### src/rtl/change_dispenser.sv
// Change dispenser: pays out a rupee amount one hopper coin at a time using
// greedy Rs.10/5/2/1 denominations, with req/ack pacing and an ack-timeout fault.
module change_dispenser #(
    parameter int GAP_CYCLES  = 2,
    parameter int ACK_TIMEOUT = 16
) (
    input  logic       clk,
    input  logic       rst,
    input  logic       change_valid,
    input  logic [6:0] change_amt,
    output logic       change_ready,
    input  logic       coin_ack,
    output logic       coin_req,
    output logic [1:0] coin_denom,
    output logic       busy,
    output logic       done,
    output logic [3:0] coin_count,
    output logic       fault
);

    localparam int TW       = $clog2(ACK_TIMEOUT);
    localparam int GW       = (GAP_CYCLES > 2) ? $clog2(GAP_CYCLES) : 1;
    localparam int GAP_LAST = (GAP_CYCLES > 1) ? (GAP_CYCLES - 2) : 0;

    typedef enum logic [2:0] {
        S_IDLE   = 3'd0,
        S_SELECT = 3'd1,
        S_REQ    = 3'd2,
        S_GAP    = 3'd3,
        S_DONE   = 3'd4,
        S_FAULT  = 3'd5
    } state_t;

    state_t          r_state;
    logic            r_ready;
    logic            r_req;
    logic [1:0]      r_denom;
    logic            r_busy;
    logic            r_done;
    logic [3:0]      r_count;
    logic            r_fault;
    logic [6:0]      r_remaining;
    logic [TW-1:0]   r_ack_timer;
    logic [GW-1:0]   r_gap_cnt;

    logic [6:0]      w_new_rem;
    logic            w_timeout;
    logic            w_gap_end;

    function automatic logic [1:0] pick_denom(input logic [6:0] amt);
        if (amt >= 7'd10) begin
            pick_denom = 2'd3;
        end else if (amt >= 7'd5) begin
            pick_denom = 2'd2;
        end else if (amt >= 7'd2) begin
            pick_denom = 2'd1;
        end else begin
            pick_denom = 2'd0;
        end
    endfunction

    function automatic logic [6:0] denom_value(input logic [1:0] d);
        case (d)
            2'd3:    denom_value = 7'd10;
            2'd2:    denom_value = 7'd5;
            2'd1:    denom_value = 7'd2;
            default: denom_value = 7'd1;
        endcase
    endfunction

    assign w_new_rem = r_remaining - denom_value(r_denom);
    assign w_timeout = (r_ack_timer == TW'(ACK_TIMEOUT - 1));
    assign w_gap_end = (r_gap_cnt == GW'(GAP_LAST));

    assign change_ready = r_ready;
    assign coin_req     = r_req;
    assign coin_denom   = r_denom;
    assign busy         = r_busy;
    assign done         = r_done;
    assign coin_count   = r_count;
    assign fault        = r_fault;

    // Transaction sequencer; the SELECT cycle counts as the last low cycle of
    // the inter-coin gap, so GAP itself lasts GAP_CYCLES-1 cycles.
    always_ff @(posedge clk) begin
        if (rst) begin
            r_state     <= S_IDLE;
            r_ready     <= 1'b1;
            r_req       <= 1'b0;
            r_denom     <= 2'd0;
            r_busy      <= 1'b0;
            r_done      <= 1'b0;
            r_count     <= 4'd0;
            r_fault     <= 1'b0;
            r_remaining <= 7'd0;
            r_ack_timer <= '0;
            r_gap_cnt   <= '0;
        end else begin
            r_done <= 1'b0;
            case (r_state)
                S_IDLE: begin
                    if (change_valid) begin
                        r_remaining <= change_amt;
                        r_count     <= 4'd0;
                        r_busy      <= 1'b1;
                        r_ready     <= 1'b0;
                        r_state     <= (change_amt == 7'd0) ? S_DONE : S_SELECT;
                    end
                end
                S_SELECT: begin
                    r_denom     <= pick_denom(r_remaining);
                    r_req       <= 1'b1;
                    r_ack_timer <= '0;
                    r_state     <= S_REQ;
                end
                S_REQ: begin
                    if (coin_ack) begin
                        r_req       <= 1'b0;
                        r_remaining <= w_new_rem;
                        r_count     <= r_count + 4'd1;
                        if (w_new_rem == 7'd0) begin
                            r_state <= S_DONE;
                        end else if (GAP_CYCLES == 1) begin
                            r_state <= S_SELECT;
                        end else begin
                            r_gap_cnt <= '0;
                            r_state   <= S_GAP;
                        end
                    end else if (w_timeout) begin
                        r_req   <= 1'b0;
                        r_fault <= 1'b1;
                        r_state <= S_FAULT;
                    end else begin
                        r_ack_timer <= r_ack_timer + TW'(1);
                    end
                end
                S_GAP: begin
                    if (w_gap_end) begin
                        r_state <= S_SELECT;
                    end else begin
                        r_gap_cnt <= r_gap_cnt + GW'(1);
                    end
                end
                S_DONE: begin
                    r_done  <= 1'b1;
                    r_busy  <= 1'b0;
                    r_ready <= 1'b1;
                    r_state <= S_IDLE;
                end
                S_FAULT: begin
                    r_state <= S_FAULT;
                end
                default: begin
                    r_req   <= 1'b0;
                    r_busy  <= 1'b0;
                    r_ready <= 1'b1;
                    r_state <= S_IDLE;
                end
            endcase
        end
    end

endmodule

### config.mk
export PLATFORM = asap7
export DESIGN_NAME = change_dispenser
export DESIGN_NICKNAME = d
export VERILOG_FILES = /design/src/rtl/change_dispenser.sv
export SDC_FILE = /design/constraint.sdc
export NUM_CORES = 1
export LEC_CHECK = 0
export BUFFER_PORTS_ARGS = -buffer_cell BUFx2_ASAP7_75t_R
export CAP_MARGIN = 40
export CORE_MARGIN = 1
export CORE_UTILIZATION = 54
export CORNER = BC
export CTS_BUF_LIST = BUFx4_ASAP7_75t_R BUFx8_ASAP7_75t_R
export CTS_CLUSTER_SIZE = 8
export DETAILED_ROUTE_END_ITERATION = 10
export GPL_ROUTABILITY_DRIVEN = 0
export MAX_ROUTING_LAYER = M5
export PLACE_DENSITY = 0.79
export SYNTH_ARGS = -nofsm -noshare
export SYNTH_HDL_FRONTEND = slang
export SYNTH_SLANG_ARGS = --single-unit
### constraint.sdc
# times in ps, capacitances in fF
create_clock -name clk -period 208 [get_ports clk]
set_input_delay 31.2 -clock clk [delete_from_list [all_inputs] [get_ports clk]]
set_output_delay 31.2 -clock clk [all_outputs]
set_load 2 [all_outputs]
==> impl_metrics.json, run 1 <==
{
  "synth_area_leaders": "DFFHQNx1, AND3x1, OA21x2",
  "grt-ovfl-total": 0,
  "place_hpwl_um": 339,
  "pwr_density_cell_nw_per_um2": 36500,
  "status": "finished clean",
  "die-area_sq_um": 72.9,
  "wirelength_um": 442,
  "fillerInstances": 224,
  "total_leakage_power_nw": 17.0,
  "worst-endpoint-arrival_ps": 229,
  "ios": 22,
  "die_h_um": 8.54,
  "diodes": 0,
  "wl_m3_um": 224,
  "clock_skew_ps": 3.11,
  "finalCritPeriodShare_pct": 96.4,
  "syn_to_final_growth_pct": 15.2,
  "cts_resized": 0,
  "avgSynthCellArea_sq_um": 0.124,
  "io_buffers": 21,
  "grt_first_pass_wirelength_um": 729,
  "wire_per_inst_um": 1.69,
  "htree_levels": 1,
  "vias": 1805,
  "critPathMaxFanout": 12,
  "wl_m2_um": 158,
  "cts-root-buf": "BUFx4",
  "synth_top_area_share_pct": 31.6,
  "cts_setup_buffers": 0,
  "core-area_sq_um": 40.2,
  "grt_max_degree": 15,
  "drive_gt1_share_pct": 38.0,
  "cts_sinks": 25,
  "nets": 229,
  "crit_path_start_kind": "register",
  "path_class": "reg -> reg",
  "initial_core_util_pct": 57.4,
  "required_ps": 236,
  "first_iter_violations": 37,
  "synthTopCellsByCount": "DFFHQNx1, INVx1, AND3x1",
  "ys_async_sr_fraction_pct": 0,
  "route.detailed.drc": 0,
  "seq_area_frac_synth_pct": 31.6,
  "m4_length_um": 44,
  "hold_viol": 0,
  "crit_end": "r_remaining[2]",
  "grt_pass1_vias": 1699,
  "syn-cell-area_sq_um": 23.1,
  "post-route-min-period_ps": 201,
  "yosysUniqueCellTypes": 37,
  "synth_flop_cell": "DFFHQNx1",
  "ant_nets": 0,
  "r2r_slack_ps": 7,
  "firstDrtPassIters": 3,
  "critPathCaptureType": "register",
  "cts.clk_slew.worst_paths_ps": 21,
  "setup-violations-final": 0,
  "numCtsBuffers": 3,
  "synth_cells": 187,
  "hp-class": "in -> reg",
  "yosysMostFrequentCell": "DFFHQNx1",
  "reg2reg_from": "r_state[1]",
  "cts_buffer_depth": 2,
  "finish.instance_area_sq_um": 26.6,
  "clkLatencyLatePin_ps": 41,
  "die_w_um": 8.54,
  "rsz0062_at_grt": "no",
  "synth_seq_cells": 25,
  "ir_drop_uv": 11700,
  "place_area_sq_um": 26.2,
  "track_usage_pct": 10.5,
  "syn_nets": 199,
  "cts_tree": "built",
  "hold_buffers": 0,
  "via_per_inst": 6.89,
  "r2r_end": "r_remaining[2]",
  "max_freq_mhz": 4990,
  "tns_ps": 0,
  "rows": 23,
  "ys_warn_count": 1,
  "worst_slew_pin_slew_ps": 73.6,
  "crit_start": "r_state[1]",
  "slew_headroom_pct": 77.0,
  "synth_top_area_cell": "DFFHQNx1",
  "cap_violations": 0,
  "r2r_cells": 5,
  "slew_violations": 0
}
worst min-delay path by stage:
stage                             from        endpoint  cells past startpoint
final                              rst  r_remaining[5]                      2
after global routing               rst  r_remaining[5]                      2
after CTS                          rst  r_remaining[5]                      2
after detailed placement         fault           fault                      2
after global placement           fault           fault                      2
after floorplan           change_valid   coin_count[1]                      2
power breakdown:
group | switching (mW) | internal [mW] | total [mW]
Sequential | 0.0579 | 0.261 | 0.319
Combinational | 0.281 | 0.279 | 0.559
Clock | 0.0571 | 0.0366 | 0.0936
Total | 0.396 | 0.576 | 0.972
layout make-up:
type | count | area [sq um] | area share (%)
repair buffers | 32 | 2.49 | 9.37
flip-flops and latches | 25 | 7.29 | 27.4
multi-input cells | 131 | 14.0 | 52.7
clock buffers | 3 | 0.306 | 1.15
well taps | 46 | 1.34 | 5.04
inverters | 24 | 1.09 | 4.11
clock inverters | 1 | 0.0583 | 0.219
cell usage in the layout (no fill, tap or decap), types with 3 or more instances in the layout:
master    instances
BUFx4             3
OR3x1             8
AO221x1           3
NAND2x1          12
AND3x1           19
AND2x4            3
INVx1            22
AO22x1            4
DFFHQNx1         25
OR4x1             5
NOR2x1            5
AND2x2            9
AOI211x1          3
BUFx3            11
BUFx2            21
AOI21x1           4
OA21x2           13
OA211x2           8
AO21x1           14
kinds of logic (layout without fill, tap and decap cells):
family	count (synthesis)	in the layout	share of synthesized area, %
and+or+nand+nor	71	71	29.9
AOI/OAI and AO/OA	55	55	27.1
buffers and inverters	31	60	7.70
DFF	25	25	31.6
xor gates and xnor gates	4	4	2.84
adders and majority gates	1	1	0.884
critical path: stages, from the launching register on:
cell and delay, ps:
DFFHQNx1 54, INVx1 28, AO21x1 29, AND2x2 29, OA211x2 35, AOI211x1 11
flip-flops by register name (all words and copies together), names as in the netlist:
| register | flops |
|---|---|
| r_remaining | 7 |
| coin_count | 4 |
| r_ack_timer | 4 |
| r_state | 3 |
| coin_denom | 2 |
| busy | 1 |
| change_ready | 1 |
| coin_req | 1 |
| done | 1 |
| fault | 1 |
stage by stage:
step,hold slack (ps),worst slack (ps),power [mW],std cells,util [%]
final,8.37,7.41,0.972,262,66.1
after global placement,45.9,8.49,0.875,258,65.2
after floorplan,41.1,0.237,0.803,187,-
after global routing,10.2,0.626,1.00,262,66.1
after detailed placement,47.6,6.87,0.882,258,65.2
after CTS,8.68,8.27,0.973,262,66.1
per-layer routing:
layer  vias up  global-route usage, %  part of all wire, %
M1         714                      -                    -
M2         971                   17.8                   36
M3         106                   16.7                   51
M4          14                   1.77                   10
M7           -                      -                    0
M6           0                      -                    0
M5           0                   2.79                  3.4
Power figures use the tool's default switching activity.
==> run 2, diff against run 1 <==
--- a/config.mk
+++ b/config.mk
@@ -17,3 +17,3 @@
 export MAX_ROUTING_LAYER = M5
-export PLACE_DENSITY = 0.79
+export PLACE_DENSITY = 0.76
 export SYNTH_ARGS = -nofsm -noshare
==> constraint.sdc (replaced) <==
# times in ps, capacitances in fF
create_clock -name clk -period 215 [get_ports clk]
set_input_delay 32.25 -clock clk [delete_from_list [all_inputs] [get_ports clk]]
set_output_delay 32.25 -clock clk [all_outputs]
set_load 10 [all_outputs]
==> impl_metrics.json, run 2 (synthesis results as in run 1) <==
{
  "status": "finished clean",
  "rsz0062_at_grt": "no",
  "total_leakage_power_nw": 16.9,
  "critPathMaxFanout": 5,
  "track_usage_pct": 10.5,
  "finalPower_mw": 0.998,
  "crit_path_start_kind": "register",
  "cts-root-buf": "BUFx4",
  "clock_skew_ps": 1.77,
  "cts.clk_slew.worst_paths_ps": 20,
  "route.detailed.drc": 0,
  "cts_sinks": 25,
  "grt_pass1_vias": 1651,
  "largest_reg_flops": 7,
  "rows": 23,
  "layout_common_cells": "DFFHQNx1, INVx1, BUFx2",
  "grt_max_degree": 15,
  "die-area_sq_um": 72.9,
  "final_cells": 260,
  "regMostFlops": "r_remaining",
  "clkLatencyLatePin_ps": 41,
  "hold_ws_ps": 9.14,
  "tns_ps": 0,
  "crit_start": "coin_denom[0]",
  "r2r_cells": 8,
  "grt_util_m3_pct": 16.3,
  "r2r_slack_ps": 8,
  "gr-usage-m2_pct": 18.6,
  "firstDrtPassIters": 4,
  "critPathCaptureType": "register",
  "grt_busiest_layer": "M2",
  "wire_per_inst_um": 1.67,
  "path_class": "reg -> reg",
  "grt-ovfl-total": 0,
  "hp-class": "in -> reg",
  "cts_buffer_depth": 2,
  "drive_gt1_share_pct": 37.9,
  "finish.utilization_pct": 66.0,
  "vias": 1797,
  "setup-violations-final": 0,
  "worst_slew_pin_slew_ps": 74.9,
  "syn_to_final_growth_pct": 15.0,
  "slew_headroom_pct": 76.6,
  "die_h_um": 8.54,
  "wl_m2_um": 173,
  "grt_util_m4_pct": 1.42,
  "io_buffers": 21,
  "cap_violations": 0,
  "htree_levels": 1,
  "m4_length_um": 30,
  "wl_m3_um": 214,
  "place_area_sq_um": 26.2,
  "crit_end": "r_state[1]",
  "core-area_sq_um": 40.2,
  "diodes": 0,
  "reg2reg_from": "coin_denom[0]",
  "r2r_end": "r_state[1]",
  "die_w_um": 8.54,
  "place_hpwl_um": 340,
  "pwr_density_cell_nw_per_um2": 37600,
  "via_per_inst": 6.91,
  "dp.cells": 256,
  "finalCritPeriodShare_pct": 96.2,
  "first_iter_violations": 46,
  "slew_violations": 0,
  "nets": 227,
  "max_freq_mhz": 4840,
  "required_ps": 250,
  "hold_depth": 2,
  "initial_core_util_pct": 57.4,
  "grt_first_pass_wirelength_um": 734,
  "hold_viol": 0,
  "worst-endpoint-arrival_ps": 242,
  "ios": 22,
  "finish.instance_area_sq_um": 26.6,
  "cts_tree": "built",
  "numCtsBuffers": 3,
  "place_ws_ps": -0.307,
  "ir_drop_uv": 11200,
  "setup_ws_ps": 8.19,
  "post-route-min-period_ps": 207,
  "final_common_cell": "DFFHQNx1",
  "wirelength_um": 433,
  "ant_nets": 0
}
-- run 2: final cells by class --
| type | instances | area, sq um |
|---|---|---|
| Multi-Input combinational cell | 131 | 14.1 |
| Tap cell | 46 | 1.34 |
| Clock inverter | 1 | 0.0583 |
| Sequential cell | 25 | 7.30 |
| Fill cell | 204 | 13.7 |
| Clock buffer | 3 | 0.306 |
| Timing Repair Buffer | 30 | 2.32 |
| Inverter | 24 | 1.14 |
-- run 2: repair_timing --
item,CTS,global route
endpoints found under the setup margin,0,3
hold buffers,0,0
resized for setup,0,1
setup buffers,0,0
-- run 2: routing by layer --
metal	vias up	part of all wire, %
M7	-	0
M6	0	0
M5	0	3.5
M4	13	6.9
M3	99	49
M2	975	40
M1	710	-
-- run 2: critical path: stages (launching register included) --
cell and delay, ps:
DFFHQNx2 56, INVx5 6, OA21x2 19, FAx1 17
XOR2x2 30, XNOR2x2 27, NAND3x1 13, OR3x1 17
AO22x2 16
-- run 2: how the worst min path moves through the flow --
stage / endpoint / start / slack [ps]
after floorplan: coin_count[1] / change_valid / 42
after global placement: fault / fault / 46
after detailed placement: fault / fault / 47
after CTS: r_remaining[5] / rst / 10
after global routing: r_remaining[5] / rst / 11
final: r_remaining[5] / rst / 9
-- run 2: power breakdown --
part | leakage (nW) | internal (mW) | switching [mW]
registers | 4.09 | 0.253 | 0.0597
clock network | 0.261 | 0.0354 | 0.0558
logic | 12.6 | 0.270 | 0.324
==> run 3, diff against run 2 <==
- HOLD_SLACK_MARGIN: not set -> 10.0
- TNS_END_PERCENT: not set -> 20
==> impl_metrics.json, run 3 (synthesis results as in run 1) <==
{
  "pwr_density_cell_nw_per_um2": 37500,
  "r2r_cells": 8,
  "cts_sinks": 25,
  "rows": 23,
  "post-route-min-period_ps": 207,
  "total_leakage_power_nw": 17.0,
  "largest_reg_flops": 7,
  "critPathMaxFanout": 5,
  "ios": 22,
  "final_common_cell": "DFFHQNx1",
  "place_hpwl_um": 340,
  "layout_common_cells": "DFFHQNx1, INVx1, BUFx2",
  "first_iter_violations": 50,
  "wirelength_um": 433,
  "hp-class": "in -> reg",
  "hold_end": "r_state[1]",
  "die_h_um": 8.54,
  "via_per_inst": 6.92,
  "slew_headroom_pct": 76.5,
  "max_freq_mhz": 4830,
  "initial_core_util_pct": 57.4,
  "route.detailed.drc": 0,
  "reg2reg_from": "coin_denom[0]",
  "regMostFlops": "r_remaining",
  "die_w_um": 8.54,
  "ir_drop_uv": 11300,
  "r2r_end": "r_state[1]",
  "ant_nets": 0,
  "finish.instance_area_sq_um": 26.6,
  "hold_ws_ps": 16.1,
  "nets": 228,
  "crit_path_start_kind": "register",
  "hold_viol": 0,
  "cap_violations": 0,
  "numCtsBuffers": 3,
  "syn_to_final_growth_pct": 15.3,
  "rsz0062_at_grt": "no",
  "grt_pass1_vias": 1659,
  "diodes": 0,
  "grt_first_pass_wirelength_um": 734,
  "slew_violations": 0,
  "grt_max_degree": 15,
  "cts_tree": "built",
  "drive_gt1_share_pct": 38.1,
  "cts_buffer_depth": 2,
  "core-area_sq_um": 40.2,
  "worst_slew_pin_slew_ps": 75.1,
  "vias": 1807,
  "clock_skew_ps": 1.86,
  "track_usage_pct": 10.5,
  "htree_levels": 1,
  "cts-root-buf": "BUFx4",
  "critPathCaptureType": "register",
  "wire_per_inst_um": 1.66,
  "firstDrtPassIters": 4,
  "register_area_sq_um": 7.30,
  "clkLatencyLatePin_ps": 41,
  "io_buffers": 21,
  "r2r_slack_ps": 8,
  "worst-endpoint-arrival_ps": 242,
  "multi_input_comb_area_sq_um": 14.1,
  "required_ps": 250,
  "grt-ovfl-total": 0,
  "hold_start": "coin_ack",
  "finalCritPeriodShare_pct": 96.2,
  "status": "finished clean",
  "setup-violations-final": 0,
  "path_class": "reg -> reg",
  "place_area_sq_um": 26.2,
  "fillerInstances": 208,
  "hold_depth": 3,
  "cts.clk_slew.worst_paths_ps": 20,
  "die-area_sq_um": 72.9
}
[run 3: metrics by stage]
step	setup TNS (ps)	instances	worst slack [ps]	utilization, %	power [mW]
floorplan	0	187	0.971	-	0.837
global placement	0	256	2.86	65.0	0.904
detailed placement	-0.307	256	-0.307	65.0	0.910
CTS	0	261	3.92	66.1	0.998
global route	0	261	2.05	66.2	1.03
finish	0	261	8.07	66.2	0.999
[run 3: power by group]
| part | total, mW | switching [mW] | internal (mW) |
|---|---|---|---|
| Combinational | 0.595 | 0.325 | 0.270 |
| Sequential | 0.313 | 0.0596 | 0.253 |
| Clock | 0.0911 | 0.0557 | 0.0354 |
| Total | 0.999 | 0.440 | 0.559 |
[run 3: layer usage]
layer	global-route usage (%)	routed length (um)
M7	-	0
M6	-	0
M5	2.54	14
M4	1.48	30
M3	16.4	215
M2	18.6	172
[run 3: what timing repair did]
item / 4_1_cts / 5_1_grt
setup buffers: 0 / 0
hold buffers: 1 / 0
hold endpoints to repair: 1 / 0
gates resized for setup: 0 / 1
setup endpoints to repair: 0 / 3
[run 3: area by class of cell]
cell class / count / share of cell area (%)
tap: 46 / 5.04
inverter: 24 / 4.27
clock inverter: 1 / 0.219
sequential: 25 / 27.4
multi-input combinational: 131 / 52.9
timing repair buffer: 31 / 8.98
clock buffer: 3 / 1.15
[run 3: how the worst max path moves through the flow]
stage	cells past startpoint	end	from	slack (ps)
6_report	8	r_state[1]	coin_denom[0]	8
5_1_grt	8	r_state[1]	coin_denom[0]	2
4_1_cts	8	r_state[1]	coin_denom[0]	4
3_5_place_dp	8	r_state[1]	coin_denom[0]	-0.3
3_3_place_gp	8	r_state[1]	coin_denom[0]	3
2_1_floorplan	9	r_state[1]	coin_denom[0]	1
[run 3: worst max-delay path, stage by stage, from the launching register on]
cell	delay, ps
DFFHQNx2	56
INVx5	6
OA21x2	19
FAx1	17
XOR2x2	30
XNOR2x2	27
NAND3x1	13
OR3x1	17
AO22x2	16
